Note: the PDK is modified. The flow below ran on ASAP7 with modified .lib files, in which the cells' delays, pin capacitances and power were randomly rescaled. The results are therefore not those of the original ASAP7. The other PDK files (.lef, .gds, wire RC) are unchanged.

<file path="src/rtl/beta_pkg.sv">
// Shared Beta pipeline types: PC select, IR source and sequencer state encodings.
package beta_pkg;

  typedef enum logic [2:0] {
    PC_SEL_PLUS4  = 3'd0,
    PC_SEL_BRANCH = 3'd1,
    PC_SEL_ILLOP  = 3'd2,
    PC_SEL_XADDR  = 3'd3,
    PC_SEL_RESET  = 3'd4
  } pc_sel_t;

  // Values must match the IR_SRC_* mux encodings already used by execute.
  typedef enum logic [1:0] {
    IR_SRC_DATA   = 2'd0,
    IR_SRC_NOP    = 2'd1,
    IR_SRC_EXCEPT = 2'd2
  } ir_src_t;

  typedef enum logic [1:0] {
    RUN      = 2'd0,
    LD_STALL = 2'd1,
    MEM_WAIT = 2'd2,
    XCPT     = 2'd3
  } pipe_state_t;

  localparam int BUB_CNT_W = 2;

  function automatic logic [31:0] sat_inc32(input logic [31:0] v);
    return (v == 32'hFFFF_FFFF) ? v : v + 32'd1;
  endfunction

endpackage

</file>
<file path="src/rtl/pipe_ctl_bubble_cnt.sv">
// Load-use bubble counter: clear beats load beats decrement; holding all low freezes it.
module pipe_ctl_bubble_cnt
  import beta_pkg::*;
(
  input  logic                 clk,
  input  logic                 rst_n,
  input  logic                 load,
  input  logic [BUB_CNT_W-1:0] load_val,
  input  logic                 dec,
  input  logic                 clear,
  output logic [BUB_CNT_W-1:0] cnt
);

  logic [BUB_CNT_W-1:0] cnt_d;
  logic [BUB_CNT_W-1:0] cnt_q;

  always_comb begin
    cnt_d = cnt_q;
    if (clear) begin
      cnt_d = '0;
    end else if (load) begin
      cnt_d = load_val;
    end else if (dec && (cnt_q != '0)) begin
      cnt_d = cnt_q - BUB_CNT_W'(1);
    end
  end

  always_ff @(posedge clk or negedge rst_n) begin
    if (!rst_n) begin
      cnt_q <= '0;
    end else begin
      cnt_q <= cnt_d;
    end
  end

  assign cnt = cnt_q;

endmodule

</file>
<file path="src/rtl/pipe_ctl.sv">
// Beta 5-stage pipeline sequencer: stalls, PC select and IR source muxes.
// Optional perf counters are built only when PIPE_CTL_PERF_EN is defined.
module pipe_ctl
  import beta_pkg::*;
#(
  parameter int LD_BUBBLES = 1
) (
  input  logic        clk,
  input  logic        rst_n,
  input  logic        ld_use_hazard,
  input  logic        branch_taken,
  input  logic        exec_illop,
  input  logic        irq,
  input  logic        exec_super,
  input  logic        dmem_req,
  input  logic        dmem_ack,
  output logic        stall_if,
  output logic        stall_rf,
  output logic        stall_exec,
  output logic        stall_mem,
  output logic [2:0]  pc_sel,
  output logic [1:0]  ir_src_if,
  output logic [1:0]  ir_src_rf,
`ifdef PIPE_CTL_PERF_EN
  output logic [1:0]  ir_src_exec,
  output logic [31:0] perf_stall_cnt,
  output logic [31:0] perf_flush_cnt
`else
  output logic [1:0]  ir_src_exec
`endif
);

  localparam logic [BUB_CNT_W-1:0] LD_LOAD = BUB_CNT_W'(LD_BUBBLES - 1);

  pipe_state_t state_d, state_q;
  pipe_state_t ret_d, ret_q;
  pipe_state_t eff_state;

  pc_sel_t pc_sel_c;
  ir_src_t ir_if_c, ir_rf_c, ir_exec_c;
  logic    stall_if_c, stall_rf_c, stall_exec_c, stall_mem_c;
  logic    mem_wait, exc_req;
  logic    bub_load, bub_dec, bub_clear;
  logic [BUB_CNT_W-1:0] bub_cnt;

  pipe_ctl_bubble_cnt u_bubble_cnt (
    .clk      (clk),
    .rst_n    (rst_n),
    .load     (bub_load),
    .load_val (LD_LOAD),
    .dec      (bub_dec),
    .clear    (bub_clear),
    .cnt      (bub_cnt)
  );

  // When a memory wait ends, the cycle behaves as the state that was interrupted.
  assign eff_state = (state_q == MEM_WAIT) ? ret_q : state_q;
  assign mem_wait  = dmem_req & ~dmem_ack;
  assign exc_req   = exec_illop | (irq & ~exec_super & (eff_state != XCPT));

  always_comb begin
    state_d      = state_q;
    ret_d        = ret_q;
    stall_if_c   = 1'b0;
    stall_rf_c   = 1'b0;
    stall_exec_c = 1'b0;
    stall_mem_c  = 1'b0;
    pc_sel_c     = PC_SEL_PLUS4;
    ir_if_c      = IR_SRC_DATA;
    ir_rf_c      = IR_SRC_DATA;
    ir_exec_c    = IR_SRC_DATA;
    bub_load     = 1'b0;
    bub_dec      = 1'b0;
    bub_clear    = 1'b0;

    if (!rst_n) begin
      state_d   = RUN;
      ret_d     = RUN;
      pc_sel_c  = PC_SEL_RESET;
      ir_if_c   = IR_SRC_NOP;
      ir_rf_c   = IR_SRC_NOP;
      ir_exec_c = IR_SRC_NOP;
    end else if (mem_wait) begin
      stall_if_c   = 1'b1;
      stall_rf_c   = 1'b1;
      stall_exec_c = 1'b1;
      stall_mem_c  = 1'b1;
      state_d      = MEM_WAIT;
      ret_d        = eff_state;
    end else if (exc_req) begin
      pc_sel_c  = exec_illop ? PC_SEL_ILLOP : PC_SEL_XADDR;
      ir_if_c   = IR_SRC_NOP;
      ir_rf_c   = IR_SRC_NOP;
      ir_exec_c = IR_SRC_EXCEPT;
      bub_clear = 1'b1;
      state_d   = XCPT;
    end else if (eff_state == LD_STALL) begin
      // RF is held here, so any taken branch in RF simply re-presents afterwards.
      stall_if_c = 1'b1;
      stall_rf_c = 1'b1;
      ir_rf_c    = IR_SRC_NOP;
      bub_dec    = 1'b1;
      state_d    = (bub_cnt <= BUB_CNT_W'(1)) ? RUN : LD_STALL;
    end else if (ld_use_hazard) begin
      stall_if_c = 1'b1;
      stall_rf_c = 1'b1;
      ir_rf_c    = IR_SRC_NOP;
      bub_load   = 1'b1;
      state_d    = (LD_LOAD == '0) ? RUN : LD_STALL;
    end else if (branch_taken) begin
      pc_sel_c = PC_SEL_BRANCH;
      ir_if_c  = IR_SRC_NOP;
      state_d  = RUN;
    end else begin
      state_d = RUN;
    end
  end

  always_ff @(posedge clk or negedge rst_n) begin
    if (!rst_n) begin
      state_q <= RUN;
      ret_q   <= RUN;
    end else begin
      state_q <= state_d;
      ret_q   <= ret_d;
    end
  end

  assign stall_if    = stall_if_c;
  assign stall_rf    = stall_rf_c;
  assign stall_exec  = stall_exec_c;
  assign stall_mem   = stall_mem_c;
  assign pc_sel      = pc_sel_c;
  assign ir_src_if   = ir_if_c;
  assign ir_src_rf   = ir_rf_c;
  assign ir_src_exec = ir_exec_c;

`ifdef PIPE_CTL_PERF_EN
  logic [31:0] perf_stall_d, perf_stall_q;
  logic [31:0] perf_flush_d, perf_flush_q;
  logic        stall_any, flush_any;

  assign stall_any = stall_if_c | stall_rf_c | stall_exec_c | stall_mem_c;
  assign flush_any = (ir_if_c != IR_SRC_DATA) | (ir_rf_c != IR_SRC_DATA) |
                     (ir_exec_c != IR_SRC_DATA);

  always_comb begin
    perf_stall_d = perf_stall_q;
    perf_flush_d = perf_flush_q;
    if (stall_any) perf_stall_d = sat_inc32(perf_stall_q);
    if (flush_any) perf_flush_d = sat_inc32(perf_flush_q);
  end

  always_ff @(posedge clk or negedge rst_n) begin
    if (!rst_n) begin
      perf_stall_q <= '0;
      perf_flush_q <= '0;
    end else begin
      perf_stall_q <= perf_stall_d;
      perf_flush_q <= perf_flush_d;
    end
  end

  assign perf_stall_cnt = perf_stall_q;
  assign perf_flush_cnt = perf_flush_q;
`endif

endmodule

</file>
<file path="config.mk">
export PLATFORM = asap7
export DESIGN_NAME = pipe_ctl
export DESIGN_NICKNAME = d
export VERILOG_FILES = /design/src/rtl/beta_pkg.sv /design/src/rtl/pipe_ctl_bubble_cnt.sv /design/src/rtl/pipe_ctl.sv
export SDC_FILE = /design/constraint.sdc
export NUM_CORES = 1
export LEC_CHECK = 0
export ABC_AREA = 1
export BUFFER_PORTS_ARGS = -buffer_cell BUFx4_ASAP7_75t_R
export CELL_PAD_IN_SITES_DETAIL_PLACEMENT = 1
export CELL_PAD_IN_SITES_GLOBAL_PLACEMENT = 2
export CORE_MARGIN = 3
export CORE_UTILIZATION = 30
export CORNER = TC
export DETAILED_ROUTE_END_ITERATION = 10
export PLACE_DENSITY_LB_ADDON = 0.1
export SYNTH_ARGS = -nofsm -noshare
export SYNTH_HDL_FRONTEND = slang
export SYNTH_SLANG_ARGS = --single-unit
export TC_NLDM_LIB_FILES = /design/modified/asap7sc7p5t_AO_RVT_TT_nldm_211120.lib /design/modified/asap7sc7p5t_INVBUF_RVT_TT_nldm_220122.lib /design/modified/asap7sc7p5t_OA_RVT_TT_nldm_211120.lib /design/modified/asap7sc7p5t_SIMPLE_RVT_TT_nldm_211120.lib /design/modified/asap7sc7p5t_SEQ_RVT_TT_nldm_220123.lib
</file>
<file path="constraint.sdc">
# times in ps, capacitances in fF
create_clock -name clk -period 655 [get_ports clk]
set_input_delay 98.25 -clock clk [delete_from_list [all_inputs] [get_ports clk]]
set_output_delay 98.25 -clock clk [all_outputs]
set_load 1 [all_outputs]
</file>
<file path="asap7_excerpts/config.mk">
# From asap7/config.mk (excerpt)
# The design's config.mk overrides what is set with ?=.
export DONT_USE_CELLS          = *x1p*_ASAP7* *xp*_ASAP7*
export DONT_USE_CELLS          += SDF* ICG*
export PLACE_DENSITY ?= 0.60
export MIN_ROUTING_LAYER       ?= M2
export MIN_CLK_ROUTING_LAYER   ?= M4
export MAX_ROUTING_LAYER       ?= M7
</file>
<file path="asap7_excerpts/tech.lef">
# From asap7/lef/asap7_tech_1x_201209.lef (excerpt)
LAYER M2
  TYPE ROUTING ;
  DIRECTION HORIZONTAL ;
  WIDTH 0.018 ;
  PITCH 0.045 0.036 ;
END M2
LAYER M3
  TYPE ROUTING ;
  DIRECTION VERTICAL ;
  PITCH 0.036 ;
  WIDTH 0.018 ;
END M3
LAYER M4
  TYPE ROUTING ;
  DIRECTION HORIZONTAL ;
  PITCH 0.048 ;
  WIDTH 0.024 ;
END M4
LAYER M5
  TYPE ROUTING ;
  DIRECTION VERTICAL ;
  PITCH 0.048 ;
  WIDTH 0.024 ;
END M5
LAYER M6
  TYPE ROUTING ;
  DIRECTION HORIZONTAL ;
  PITCH 0.064 ;
  WIDTH 0.032 ;
END M6
LAYER M7
  TYPE ROUTING ;
  DIRECTION VERTICAL ;
  PITCH 0.064 ;
  WIDTH 0.032 ;
  TYPE ROUTING ;
  DIRECTION VERTICAL ;
END M7
# From asap7/lef/asap7sc7p5t_28_R_1x_220121a.lef (excerpt)
SITE asap7sc7p5t
  CLASS CORE ;
  SIZE 0.054 BY 0.270 ;
END asap7sc7p5t
</file>
<file path="asap7_excerpts/setRC.tcl">
# From asap7/setRC.tcl (excerpt)
# Resistance in kohm and capacitance in fF, per um of wire. Final timing uses extracted values instead.
set_layer_rc -layer M2 -resistance 4.62311E-02 -capacitance 1.84542E-01
set_layer_rc -layer M3 -resistance 3.63251E-02 -capacitance 1.53955E-01
set_layer_rc -layer M4 -resistance 2.03083E-02 -capacitance 1.89434E-01
set_layer_rc -layer M5 -resistance 1.93005E-02 -capacitance 1.71593E-01
set_layer_rc -layer M6 -resistance 1.18619E-02 -capacitance 1.76146E-01
set_layer_rc -layer M7 -resistance 1.25311E-02 -capacitance 1.47030E-01
set_wire_rc -signal -resistance 3.23151E-02 -capacitance 1.73323E-01
set_wire_rc -clock -resistance 5.13971E-02 -capacitance 1.44549E-01
</file>
<file path="asap7_excerpts/modified/cells.lib">
/* modified .lib: these are not the original PDK's values */
/* An excerpt, not the whole library; the values are the modified ones that the flow read. Cells:
   for some kinds of gate, the type with the most instances after synthesis of run 1. It also covers
   part of the worst setup path after layout of run 1. Delay tables are given for some arcs of that
   path, cut to the rows and columns near its slews and loads. The other tables are samples, cut to
   their first index points. All files have the units and conditions of the first. Everything else
   is left out. */
/* /design/modified/asap7sc7p5t_AO_RVT_TT_nldm_211120.lib (modified) */
library (asap7sc7p5t_AO_RVT_TT_nldm_211120) {
  delay_model : table_lookup;
  capacitive_load_unit (1,ff);
  leakage_power_unit : "1pW";
  time_unit : "1ps";
  voltage_unit : "1V";
  input_threshold_pct_fall : 50;
  input_threshold_pct_rise : 50;
  nom_voltage : 0.7;
  output_threshold_pct_fall : 50;
  output_threshold_pct_rise : 50;
  slew_lower_threshold_pct_fall : 10;
  slew_lower_threshold_pct_rise : 10;
  slew_upper_threshold_pct_fall : 90;
  slew_upper_threshold_pct_rise : 90;
  lu_table_template (delay_template_7x7_x1) {
    variable_1 : input_net_transition;
    variable_2 : total_output_net_capacitance;
  }
  power_lut_template (power_template_7x7_x1) {
    variable_1 : input_transition_time;
    variable_2 : total_output_net_capacitance;
  }
  cell (AOI21x1_ASAP7_75t_R) {
    area : 0.11664;
    leakage_power () {
      value : 151.081;
    }
    pin (Y) {
      direction : output;
      function : "(!A1 * !B) + (!A2 * !B)";
      max_capacitance : 23.04;
      timing () {
        related_pin : "A1";
        timing_sense : negative_unate;
        timing_type : combinational;
        cell_fall (delay_template_7x7_x1) {
          index_1 ("40, 80");
          index_2 ("0.72, 1.44, 2.88, 5.76");
          values ( \
            "20.3821, 24.8091, 32.0722, 43.8134", \
            "26.3505, 32.3155, 41.8386, 57.6586" \
          );
        }
      }
      internal_power () {
        related_pin : "B";
        when : "(!A1 * !A2)";
        rise_power (power_template_7x7_x1) {
          index_1 ("5, 10");
          index_2 ("0.36, 0.72, 1.44");
          values ( \
            "0.291706, 0.296245, 0.301783", \
            "0.285099, 0.290744, 0.295851" \
          );
        }
      }
    }
    pin (A1) {
      direction : input;
      capacitance : 1.15702;
      rise_capacitance : 1.14278;
      fall_capacitance : 1.15702;
    }
    pin (A2) {
      direction : input;
      capacitance : 1.00182;
      rise_capacitance : 1.00182;
      fall_capacitance : 1.00096;
    }
    pin (B) {
      direction : input;
      capacitance : 1.17974;
      rise_capacitance : 1.17974;
      fall_capacitance : 1.1777;
    }
  }
}
/* /design/modified/asap7sc7p5t_INVBUF_RVT_TT_nldm_220122.lib (modified) */
library (asap7sc7p5t_INVBUF_RVT_TT_nldm_211120) {
  lu_table_template (delay_template_7x7_x1) {
    variable_1 : input_net_transition;
    variable_2 : total_output_net_capacitance;
  }
  cell (BUFx2_ASAP7_75t_R) {
    area : 0.0729;
    leakage_power () {
      value : 229.196;
    }
    pin (Y) {
      direction : output;
      function : "A";
      max_capacitance : 92.16;
    }
    pin (A) {
      direction : input;
      capacitance : 0.550307;
      rise_capacitance : 0.550307;
      fall_capacitance : 0.550257;
    }
  }
  cell (BUFx4_ASAP7_75t_R) {
    area : 0.10206;
    pin (Y) {
      direction : output;
      function : "A";
      max_capacitance : 184.32;
      timing () {
        related_pin : "A";
        timing_sense : positive_unate;
        timing_type : combinational;
        cell_fall (delay_template_7x7_x1) {
          index_1 ("5, 10, 20");
          index_2 ("2.88, 5.76");
          values ( \
            "28.333, 32.2712", \
            "30.1256, 34.0408", \
            "33.9903, 37.919" \
          );
        }
      }
    }
    pin (A) {
      direction : input;
      capacitance : 0.554914;
      rise_capacitance : 0.554914;
      fall_capacitance : 0.554752;
    }
  }
  cell (INVx1_ASAP7_75t_R) {
    area : 0.04374;
    leakage_power () {
      value : 85.9468;
    }
    pin (Y) {
      direction : output;
      function : "!A";
      max_capacitance : 46.08;
    }
    pin (A) {
      direction : input;
      capacitance : 0.545537;
      rise_capacitance : 0.545537;
      fall_capacitance : 0.545289;
    }
  }
  cell (INVx4_ASAP7_75t_R) {
    area : 0.08748;
    pin (Y) {
      direction : output;
      function : "!A";
      max_capacitance : 184.32;
      timing () {
        related_pin : "A";
        timing_sense : negative_unate;
        timing_type : combinational;
        cell_fall (delay_template_7x7_x1) {
          index_1 ("40, 80, 160");
          index_2 ("2.88, 5.76");
          values ( \
            "14.9714, 20.5379", \
            "19.4897, 27.1945", \
            "25.1587, 35.7031" \
          );
        }
      }
    }
    pin (A) {
      direction : input;
      capacitance : 2.05608;
      rise_capacitance : 2.05577;
      fall_capacitance : 2.05608;
    }
  }
}
/* /design/modified/asap7sc7p5t_OA_RVT_TT_nldm_211120.lib (modified) */
library (asap7sc7p5t_OA_RVT_TT_nldm_211120) {
  lu_table_template (delay_template_7x7_x1) {
    variable_1 : input_net_transition;
    variable_2 : total_output_net_capacitance;
  }
  power_lut_template (power_template_7x7_x1) {
    variable_1 : input_transition_time;
    variable_2 : total_output_net_capacitance;
  }
  cell (OAI21x1_ASAP7_75t_R) {
    area : 0.11664;
    leakage_power () {
      value : 166.701;
    }
    pin (Y) {
      direction : output;
      function : "(!A1 * !A2) + (!B)";
      max_capacitance : 46.08;
      timing () {
        related_pin : "A2";
        timing_sense : negative_unate;
        timing_type : combinational;
        cell_rise (delay_template_7x7_x1) {
          index_1 ("20, 40, 80, 160");
          index_2 ("1.44, 2.88, 5.76");
          values ( \
            "23.5759, 31.3129, 46.6488", \
            "29.3343, 38.2344, 53.9709", \
            "37.4699, 48.6668, 67.2732", \
            "49.4349, 63.6966, 86.5334" \
          );
        }
      }
      internal_power () {
        related_pin : "B";
        when : "(!A1 * A2)";
        rise_power (power_template_7x7_x1) {
          index_1 ("5, 10, 20");
          index_2 ("0.72, 1.44");
          values ( \
            "0.588228, 0.594546", \
            "0.571094, 0.582536", \
            "0.563648, 0.566992" \
          );
        }
      }
    }
    pin (A1) {
      direction : input;
      capacitance : 0.823176;
      rise_capacitance : 0.823176;
      fall_capacitance : 0.811817;
    }
    pin (A2) {
      direction : input;
      capacitance : 0.704848;
      rise_capacitance : 0.704848;
      fall_capacitance : 0.704792;
    }
    pin (B) {
      direction : input;
      capacitance : 0.925511;
      rise_capacitance : 0.923927;
      fall_capacitance : 0.925511;
    }
  }
}
/* /design/modified/asap7sc7p5t_SIMPLE_RVT_TT_nldm_211120.lib (modified) */
library (asap7sc7p5t_SIMPLE_RVT_TT_nldm_211120) {
  lu_table_template (delay_template_7x7_x1) {
    variable_1 : input_net_transition;
    variable_2 : total_output_net_capacitance;
  }
  cell (AND2x2_ASAP7_75t_R) {
    area : 0.08748;
    leakage_power () {
      value : 191.726;
    }
    pin (Y) {
      direction : output;
      function : "(A * B)";
      max_capacitance : 92.16;
      timing () {
        related_pin : "A";
        timing_sense : positive_unate;
        timing_type : combinational;
        cell_rise (delay_template_7x7_x1) {
          index_1 ("5, 10");
          index_2 ("1.44, 2.88");
          values ( \
            "27.6665, 32.7681", \
            "29.391, 34.4773" \
          );
        }
      }
    }
    pin (A) {
      direction : input;
      capacitance : 0.410827;
      rise_capacitance : 0.410827;
      fall_capacitance : 0.399588;
    }
    pin (B) {
      direction : input;
      capacitance : 0.447374;
      rise_capacitance : 0.447121;
      fall_capacitance : 0.447374;
    }
  }
  cell (NAND2x1_ASAP7_75t_R) {
    area : 0.08748;
    leakage_power () {
      value : 141.415;
    }
    pin (Y) {
      direction : output;
      function : "(!A) + (!B)";
      max_capacitance : 46.08;
      timing () {
        related_pin : "A";
        timing_sense : negative_unate;
        timing_type : combinational;
        cell_rise (delay_template_7x7_x1) {
          index_1 ("5, 10");
          index_2 ("0.72, 1.44");
          values ( \
            "11.9337, 15.3425", \
            "13.9064, 17.4271" \
          );
        }
      }
    }
    pin (A) {
      direction : input;
      capacitance : 1.03969;
      rise_capacitance : 1.03969;
      fall_capacitance : 1.00167;
    }
    pin (B) {
      direction : input;
      capacitance : 1.03985;
      rise_capacitance : 1.03829;
      fall_capacitance : 1.03985;
    }
  }
  cell (NOR2x1_ASAP7_75t_R) {
    area : 0.08748;
    leakage_power () {
      value : 175.614;
    }
    pin (Y) {
      direction : output;
      function : "(!A * !B)";
      max_capacitance : 46.08;
      timing () {
        related_pin : "A";
        timing_sense : negative_unate;
        timing_type : combinational;
        cell_rise (delay_template_7x7_x1) {
          index_1 ("5, 10");
          index_2 ("0.72, 1.44, 2.88");
          values ( \
            "12.155, 15.8294, 23.068", \
            "14.1242, 17.8276, 25.1039" \
          );
        }
      }
    }
    pin (A) {
      direction : input;
      capacitance : 0.811102;
      rise_capacitance : 0.780632;
      fall_capacitance : 0.811102;
    }
    pin (B) {
      direction : input;
      capacitance : 0.823916;
      rise_capacitance : 0.823916;
      fall_capacitance : 0.821915;
    }
  }
  cell (OR3x1_ASAP7_75t_R) {
    area : 0.08748;
    leakage_power () {
      value : 125.459;
    }
    pin (Y) {
      direction : output;
      function : "(A) + (B) + (C)";
      max_capacitance : 46.08;
      timing () {
        related_pin : "C";
        timing_sense : positive_unate;
        timing_type : combinational;
        cell_fall (delay_template_7x7_x1) {
          index_1 ("20, 40");
          index_2 ("0.72, 1.44, 2.88");
          values ( \
            "32.409, 36.1445, 42.3071", \
            "36.2444, 40.0167, 46.222" \
          );
        }
      }
    }
    pin (A) {
      direction : input;
      capacitance : 0.632915;
      rise_capacitance : 0.632915;
      fall_capacitance : 0.630671;
    }
    pin (B) {
      direction : input;
      capacitance : 0.591776;
      rise_capacitance : 0.579665;
      fall_capacitance : 0.591776;
    }
    pin (C) {
      direction : input;
      capacitance : 0.592082;
      rise_capacitance : 0.578841;
      fall_capacitance : 0.592082;
    }
  }
  cell (TIEHIx1_ASAP7_75t_R) {
    area : 0.04374;
    leakage_power () {
      value : 1.10481;
    }
    pin (H) {
      direction : output;
      function : "1";
    }
  }
}
/* /design/modified/asap7sc7p5t_SEQ_RVT_TT_nldm_220123.lib (modified) */
library (asap7sc7p5t_SEQ_RVT_TT_nldm_220123) {
  lu_table_template (delay_template_7x7) {
    variable_1 : input_net_transition;
    variable_2 : total_output_net_capacitance;
  }
  power_lut_template (passive_power_template_7x1) {
    variable_1 : input_transition_time;
  }
  cell (DFFASRHQNx1_ASAP7_75t_R) {
    area : 0.37908;
    leakage_power () {
      value : 539.598;
    }
    pin (QN) {
      direction : output;
      function : "IQN";
      max_capacitance : 46.08;
      timing () {
        related_pin : "CLK";
        timing_sense : non_unate;
        timing_type : rising_edge;
        cell_fall (delay_template_7x7) {
          index_1 ("10, 20");
          index_2 ("0.72, 1.44, 2.88, 5.76");
          values ( \
            "101.032, 111.934, 128.928, 154.04", \
            "107.31, 118.216, 135.213, 160.329" \
          );
        }
      }
    }
    pin (CLK) {
      direction : input;
      capacitance : 0.398093;
      rise_capacitance : 0.398093;
      fall_capacitance : 0.396543;
      internal_power () {
        when : "(!D * !RESETN * !SETN * !QN)";
        rise_power (passive_power_template_7x1) {
          index_1 ("5, 10");
          values ( \
            "0.323087, 0.319571" \
          );
        }
      }
    }
    pin (D) {
      direction : input;
      capacitance : 0.483044;
      rise_capacitance : 0.483044;
      fall_capacitance : 0.480529;
    }
    pin (RESETN) {
      direction : input;
      capacitance : 0.636219;
      rise_capacitance : 0.636219;
      fall_capacitance : 0.634099;
    }
    pin (SETN) {
      direction : input;
      capacitance : 0.928327;
      rise_capacitance : 0.926426;
      fall_capacitance : 0.928327;
    }
    ff (IQN,IQNN) {
      clear : "!SETN";
      clocked_on : "CLK";
      next_state : "!D";
      preset : "!RESETN";
    }
  }
}
</file>
# results with the modified .lib
## Use of the excerpt's cells after synthesis of run 1

Cells by type:

| library cell | count | total area (µm²) |
|---|---|---|
| INVx1 | 12 | 0.525 |
| BUFx2 | 7 | 0.510 |
| DFFASRHQNx1 | 6 | 2.274 |
| AOI21x1 | 5 | 0.583 |
| OAI21x1 | 5 | 0.583 |
| NAND2x1 | 5 | 0.437 |
| NOR2x1 | 4 | 0.350 |
| INVx4 | 3 | 0.262 |
| AND2x2 | 2 | 0.175 |
| OR3x1 | 2 | 0.175 |
| TIEHIx1 | 1 | 0.044 |
| types not in the excerpt (7) | 12 | 1.341 |
| total | 64 | 7.261 |

## Worst setup path after layout of run 1, arc by arc

Loads are pin plus wire capacitance. Wire resistance can move a delay away from a plain table lookup.

- Kind: reg2out
- Launch clock arrival: 38.5 ps

Arc by arc:

| library cell | pins | edge in and out | input wire delay (ps) | input transition (ps) | fanout | load (fF) | arc delay (ps) | arrival at the output (ps) |
|---|---|---|---|---|---|---|---|---|
| DFFASRHQNx1 | CLK to QN | rise to fall | 0.0 | 12.2 | 3 | 2.81 | 129.3 | 167.8 |
| OAI21x1 | A2 to Y | fall to rise | 0.3 | 70.8 | 4 | 3.54 | 50.3 | 218.3 |
| AOI21x1 | A1 to Y | rise to fall | 0.3 | 64.6 | 2 | 1.63 | 30.5 | 249.1 |
| OAI21x1 | A2 to Y | fall to rise | 0.1 | 34.3 | 3 | 4.62 | 45.6 | 294.8 |
| INVx4 | A to Y | rise to fall | 0.3 | 68.3 | 4 | 2.67 | 17.6 | 312.7 |
| OR3x1 | C to Y | fall to fall | 0.1 | 20.7 | 1 | 0.61 | 32.0 | 344.8 |
| BUFx4 | A to Y | fall to fall | 0.0 | 11.4 | 1 | 1.29 | 28.5 | 373.3 |

- Data arrival time: 373.5 ps
- Required time: 556.8 ps
- Setup slack: 183.2 ps

# results with the modified .lib
==> flow_metrics.py, run 1 <==
metrics = {
    "yosys": {
        "yosysTopAreaCellShare_pct": 31.3,
        "ys_warn_count": 1,
        "synth-seq-cells": 6,
        "seq_area_frac_synth_pct": 31.3,
        "ys_types": 18,
        "netlist_instances": 64,
        "yosysTopAreaCell": "DFFASRHQNx1",
        "synth_area_leaders": "DFFASRHQNx1, AOI21x1, OAI21x1, INVx1, BUFx2",
        "syn_area_per_cell_um2": 0.113,
        "synth_area_um2": 7.26,
    },
    "sta": {
        "relSlewSlack_pct": 74.6,
        "rsz0062_at_grt": "no",
        "setup_tns_ps": 0,
        "whs_ps": 36.6,
        "period_needed_ps": 472,
        "setup_slack_ps": 183,
        "setup_viol_count_final": 0,
        "max_freq_mhz": 2120,
        "fin_skew_ps": 1.82,
        "slew_viol_final": 0,
        "timing.final.crit_share_pct": 72.0,
        "tightest_slew_ps": 81.3,
        "hold_violations": 0,
    },
    "drt": {
        "firstDrtPassIters": 2,
        "vias": 547,
        "viasPerCell": 4.60,
        "drtIter0Drc": 2,
        "finalWirelength_um": 190,
        "route.detailed.drc": 0,
        "antenna_left": 0,
        "wl_per_cell_um": 1.60,
    },
    "finish": {
        "final_common_cell": "BUFx4",
        "diodes": 0,
        "layout_common_cells": "BUFx4, INVx1, DFFASRHQNx1, TIEHIx1",
        "nNetsFinal": 96,
        "syn2layout_area_growth_pct": 40.0,
        "drive_above_1_share_pct": 34.1,
        "final_cell_area_um2": 10.2,
    },
    "power": {
        "power_frac_seq_pct": 30.8,
        "leakage_uw": 0.0115,
        "clkPwrFrac_pct": 31.8,
        "p_int_uw": 20.3,
        "comb_power_share_pct": 37.4,
        "power.switching_uw": 8.63,
        "swShare_pct": 29.8,
        "p_per_area_nw_per_um2": 2850,
        "irDropWorstVdd_uv": 588,
    },
    "setup_path": {
        "cp_data_arrival_time_ps": 374,
        "setup.worst_path.class": "reg -> out",
        "start_kind": "flop",
        "crit_required_ps": 557,
        "crit_path_max_fanout": 4,
        "end_kind": "output pin",
    },
    "placed_design": {
        "io_buffers": 19,
        "hpwl_um": 174,
        "dpl_cell_area_um2": 9.94,
        "place.gp.congestion": 0.483,
        "post-place-ws_ps": 228,
    },
    "outcome": {
        "status": "finished, final reports clean",
    },
    "grt": {
        "grt_use_total_pct": 2.08,
        "grt_max_degree": 11,
        "overflow": 0,
        "grt_pass1_wl_um": 301,
        "grt_pass1_vias": 590,
    },
    "floorplanning": {
        "dieArea_um2": 119,
        "coreArea_um2": 22.3,
        "ioPinCount": 22,
        "die_h_um": 10.9,
        "die_w_um": 10.9,
        "start_util_pct": 32.6,
        "num_rows": 17,
    },
    "clock_network": {
        "cts_hold_buf": 0,
        "root_buffer": "BUFx2",
        "postCtsSetupRepairBufs": 0,
        "h-tree-depth": 1,
        "clockBufferDepth": 2,
        "clk_transition_reported_paths_ps": 13,
        "clk_latency_ps": 39,
        "ctsResizeCount": 0,
        "cts_tree": "built",
        "cts.sinks": 6,
        "cts_made_buffers": 3,
    },
    "flow_run": {
        "maxCapViolations": 0,
    },
    "worst_hold_path": {
        "hold_path_class": "in -> async",
    },
}
-- flip-flops by register name (all words and copies together), names as in the netlist --
signal and count:
ret_q 2, state_q 2, u_bubble_cnt.cnt 2
-- per-layer routing --
layer	GRT usage (%)	part of all wire, %	vias to the layer above	wire length, um
M7	0	0	-	0
M6	0	0	0	0
M5	1.07	8.9	0	17
M4	2.02	12	18	23
M3	4.01	47	30	89
M2	3.19	32	272	60
M1	-	-	227	-
-- Yosys cell counts, drive strengths merged --
library cell and instances:
OAI21 5, NAND3 2, INV 15, NAND2 5, TIEHI 1, BUF 7
AO22 2, NOR2 4, TIELO 1, AO21 5, OR3 2, NOR3 1
AOI21 5, DFFASRHQN 6, AND3 1, AND2 2
-- area by class of cell --
class                           count  area (um^2)
Clock buffer                        3        0.219
Fill cell                         163         12.1
Inverter                           15        0.787
Multi-Input combinational cell     34         3.60
Sequential cell                     6         2.27
Tap cell                           34        0.991
Tie cell                            8        0.350
Timing Repair Buffer               19         1.94
-- per-stage QoR --
stage / std cells / utilization (%) / power, uW
detailed placement: 116 / 44.6 / 20.1
CTS: 119 / 45.6 / 29.2
global route: 119 / 45.6 / 30.3
global placement: 116 / 44.6 / 20.1
floorplan: 70 / - / 15.8
finish: 119 / 45.6 / 29.0
-- cell families after synthesis --
kind of cell           count (synthesis)  share of synthesized area, %
AO/OA/AOI/OAI                         17                          26.1
buffers and inverters                 22                          17.9
flip-flops                             6                          31.3
other                                  2                          1.20
AND/OR/NAND/NOR                       17                          23.5
-- final timing paths --
path | from | to | slack (ps) | cells after the start
setup / recovery | state_q[1] | ir_src_rf[0] | 183 | 6
hold / removal | rst_n | state_q[0] | 37 | 1
setup reg to reg | state_q[0] | u_bubble_cnt.cnt[0] | 307 | 6
hold reg to reg | ret_q[0] | ret_q[0] | 122 | 2
max in group asynchronous | rst_n | state_q[1] | 597 | 1
min in group clk | ld_use_hazard | u_bubble_cnt.cnt[0] | 101 | 4
-- worst max-delay path, stage by stage, from the launching register on --
cell         delay [ps]
DFFASRHQNx1         129
OAI21x1              50
AOI21x1              31
OAI21x1              46
INVx4                18
OR3x1                32
BUFx4                28
-- power by group through the flow --
stage	Combinational, uW	Sequential [uW]	Clock (uW)
2_1_floorplan	6.73	9.03	0
3_3_place_gp	11.1	9.06	0
3_5_place_dp	11.1	9.08	0
4_1_cts	11.1	8.91	9.23
5_1_grt	11.6	8.92	9.83
6_report	10.8	8.91	9.22
No activity file was read; power rests on OpenSTA's default activity.
==> run 2, diff against run 1 <==
- CORE_UTILIZATION: 30 -> 25
- clock period: 655 -> 410 ps (I/O delays scaled with it)
# results with the modified .lib
==> run 2 against run 1 <==
Compared with the run above: the flow now finishes with violations (negative setup slack); first-iteration DRC count increased to 3.0 times the previous value; global-route usage fell by 0.11 points; sequential power up 57%; die area grew 8.8%; total power is 68% higher; worst setup slack got worse by 190 ps; clock power grew 55%; sequential cell count unchanged; worst hold slack lost 34 ps; critical path type unchanged.
==> flow_metrics.py, run 2 (synthesized netlist as in run 1, its figures left out) <==
metrics = {
    "floorplanning": {
        "coreArea_um2": 27.4,
        "num_rows": 19,
        "die_w_um": 11.4,
        "die_h_um": 11.4,
        "ioPinCount": 22,
        "start_util_pct": 26.5,
        "dieArea_um2": 130,
    },
    "power": {
        "irDropWorstVdd_uv": 1360,
        "comb_power_share_pct": 41.9,
        "clkPwrFrac_pct": 29.4,
        "power.switching_uw": 14.1,
        "p_int_uw": 34.5,
        "p_per_area_nw_per_um2": 4430,
        "swShare_pct": 29.0,
        "power_frac_seq_pct": 28.7,
        "leakage_uw": 0.0132,
    },
    "setup_path": {
        "cp_common_cell": "AO21x1",
        "setup.worst_path.class": "reg -> out",
        "crit_required_ps": 349,
        "crit_path_max_fanout": 3,
        "end_kind": "output pin",
        "r2r.worst_path.cells": 9,
        "path_delay_family": "flip-flops",
        "cp_data_arrival_time_ps": 351,
        "slowest_delay_ps": 116,
        "slowest_stage": "DFFASRHQNx1",
        "cp.depth": 7,
        "cp_cell_sequence": "BUFx3 -> INVx2 -> OAI21x1 -> AO21x1 -> AND2x2 -> AO21x1 -> BUFx4f",
        "worst-path-buf-inv": 3,
        "start_kind": "flop",
    },
    "sta": {
        "max_freq_mhz": 2430,
        "period_needed_ps": 412,
        "timing.final.crit_share_pct": 101,
        "relSlewSlack_pct": 74.5,
        "rsz0062_at_grt": "yes",
        "slew_viol_final": 0,
        "fin_skew_ps": 1.38,
        "hold_violations": 0,
        "setup_viol_count_final": 2,
        "tightest_slew_ps": 81.6,
        "setup_tns_ps": -4.66,
        "setup_slack_ps": -2.34,
    },
    "grt": {
        "overflow": 0,
        "grt_use_total_pct": 1.97,
        "grt_pass1_wl_um": 301,
        "grt_pass1_vias": 628,
        "busiest_layer": "M3",
        "grt_max_degree": 11,
        "use_m3_pct": 3.36,
        "grt_use_m4_pct": 2.40,
        "use_m2_pct": 2.72,
    },
    "finish": {
        "diodes": 0,
        "drive_above_1_share_pct": 40.2,
        "syn2layout_area_growth_pct": 51.2,
        "finish.utilization_pct": 40.0,
        "nNetsFinal": 103,
        "layout_common_cells": "BUFx4, INVx1, BUFx3, DFFASRHQNx1, TIEHIx1",
        "final_common_cell": "BUFx4",
    },
    "placed_design": {
        "place.gp.congestion": 0.475,
        "hpwl_um": 176,
        "io_buffers": 19,
    },
    "clock_network": {
        "root_buffer": "BUFx2",
        "cts.sinks": 6,
        "cts_tree": "built",
        "clockBufferDepth": 2,
        "cts_made_buffers": 3,
        "cts_hold_buf": 0,
        "clk_latency_ps": 38,
        "clk_transition_reported_paths_ps": 12,
        "h-tree-depth": 1,
    },
    "worst_hold_path": {
        "hold_path_class": "in -> async",
    },
    "drt": {
        "vias": 565,
        "viasPerCell": 4.35,
        "firstDrtPassIters": 2,
        "finalWirelength_um": 201,
        "antenna_left": 0,
        "wl_per_cell_um": 1.55,
        "drtIter0Drc": 6,
        "route.detailed.drc": 0,
    },
    "outcome": {
        "failed_checks": "negative setup slack",
        "status": "finished with violations",
    },
    "flow_run": {
        "maxCapViolations": 0,
    },
}
[run 2: cell count changes in the layout (fill, tap and decap cells not counted)]
cell | before | now
BUFx3 | 0 | 7
BUFx4 | 19 | 14
BUFx4f | 0 | 5
INVx1 | 12 | 11
INVx2 | 0 | 1
[run 2: path summary, 6_finish.rpt]
check	start	endpoint	slack, ps
hold reg to reg	ret_q[0]	ret_q[0]	122
setup / recovery	state_q[1]	stall_rf	-2
setup reg to reg	state_q[1]	u_bubble_cnt.cnt[1]	62
max in group asynchronous	rst_n	u_bubble_cnt.cnt[0]	388
min in group clk	ld_use_hazard	u_bubble_cnt.cnt[0]	66
hold / removal	rst_n	ret_q[1]	2
[run 2: stage by stage]
stage / instances / cell area [um^2] / hold WS, ps / worst slack, ps / power [uW]
floorplan: 70 / 7.52 / 21.9 / 50.1 / 25.2
global placement: 121 / 10.1 / 46.2 / 25.0 / 32.6
detailed placement: 121 / 10.1 / 45.9 / 21.3 / 32.5
CTS: 129 / 10.8 / 0.956 / -4.84 / 48.6
global route: 130 / 11.0 / 0.480 / -15.9 / 50.5
finish: 130 / 11.0 / 2.16 / -2.34 / 48.6
[run 2: cell type report]
type                    count  area (um^2)
clock buffers               3        0.219
fillers                   205         16.4
inverters                  15        0.802
multi-input cells          34         3.60
flip-flops and latches      6         2.27
well taps                  38         1.11
tie cells                   8        0.350
repair buffers             26         2.62
[run 2: per-layer routing]
layer	routed length [um]	vias to the layer above
M7	0	-
M2	56	284
M4	45	12
M6	0	0
M3	84	28
M1	-	241
M5	14	0
[run 2: power groups by stage]
| stage | registers (uW) | clock network [uW] | logic (uW) |
|---|---|---|---|
| 3_5_place_dp | 14.5 | 0 | 18.0 |
| 2_1_floorplan | 14.4 | 0 | 10.7 |
| 6_report | 14.0 | 14.3 | 20.4 |
| 5_1_grt | 14.0 | 15.1 | 21.5 |
| 4_1_cts | 13.9 | 14.4 | 20.2 |
| 3_3_place_gp | 14.5 | 0 | 18.1 |
[run 2: timing repair]
action / CTS / global route
setup buffers: 5 / 1
endpoints found under the setup margin: 5 / 5
resized for setup: 1 / 5
cloned: 0 / 0
pin swaps: 4 / 5
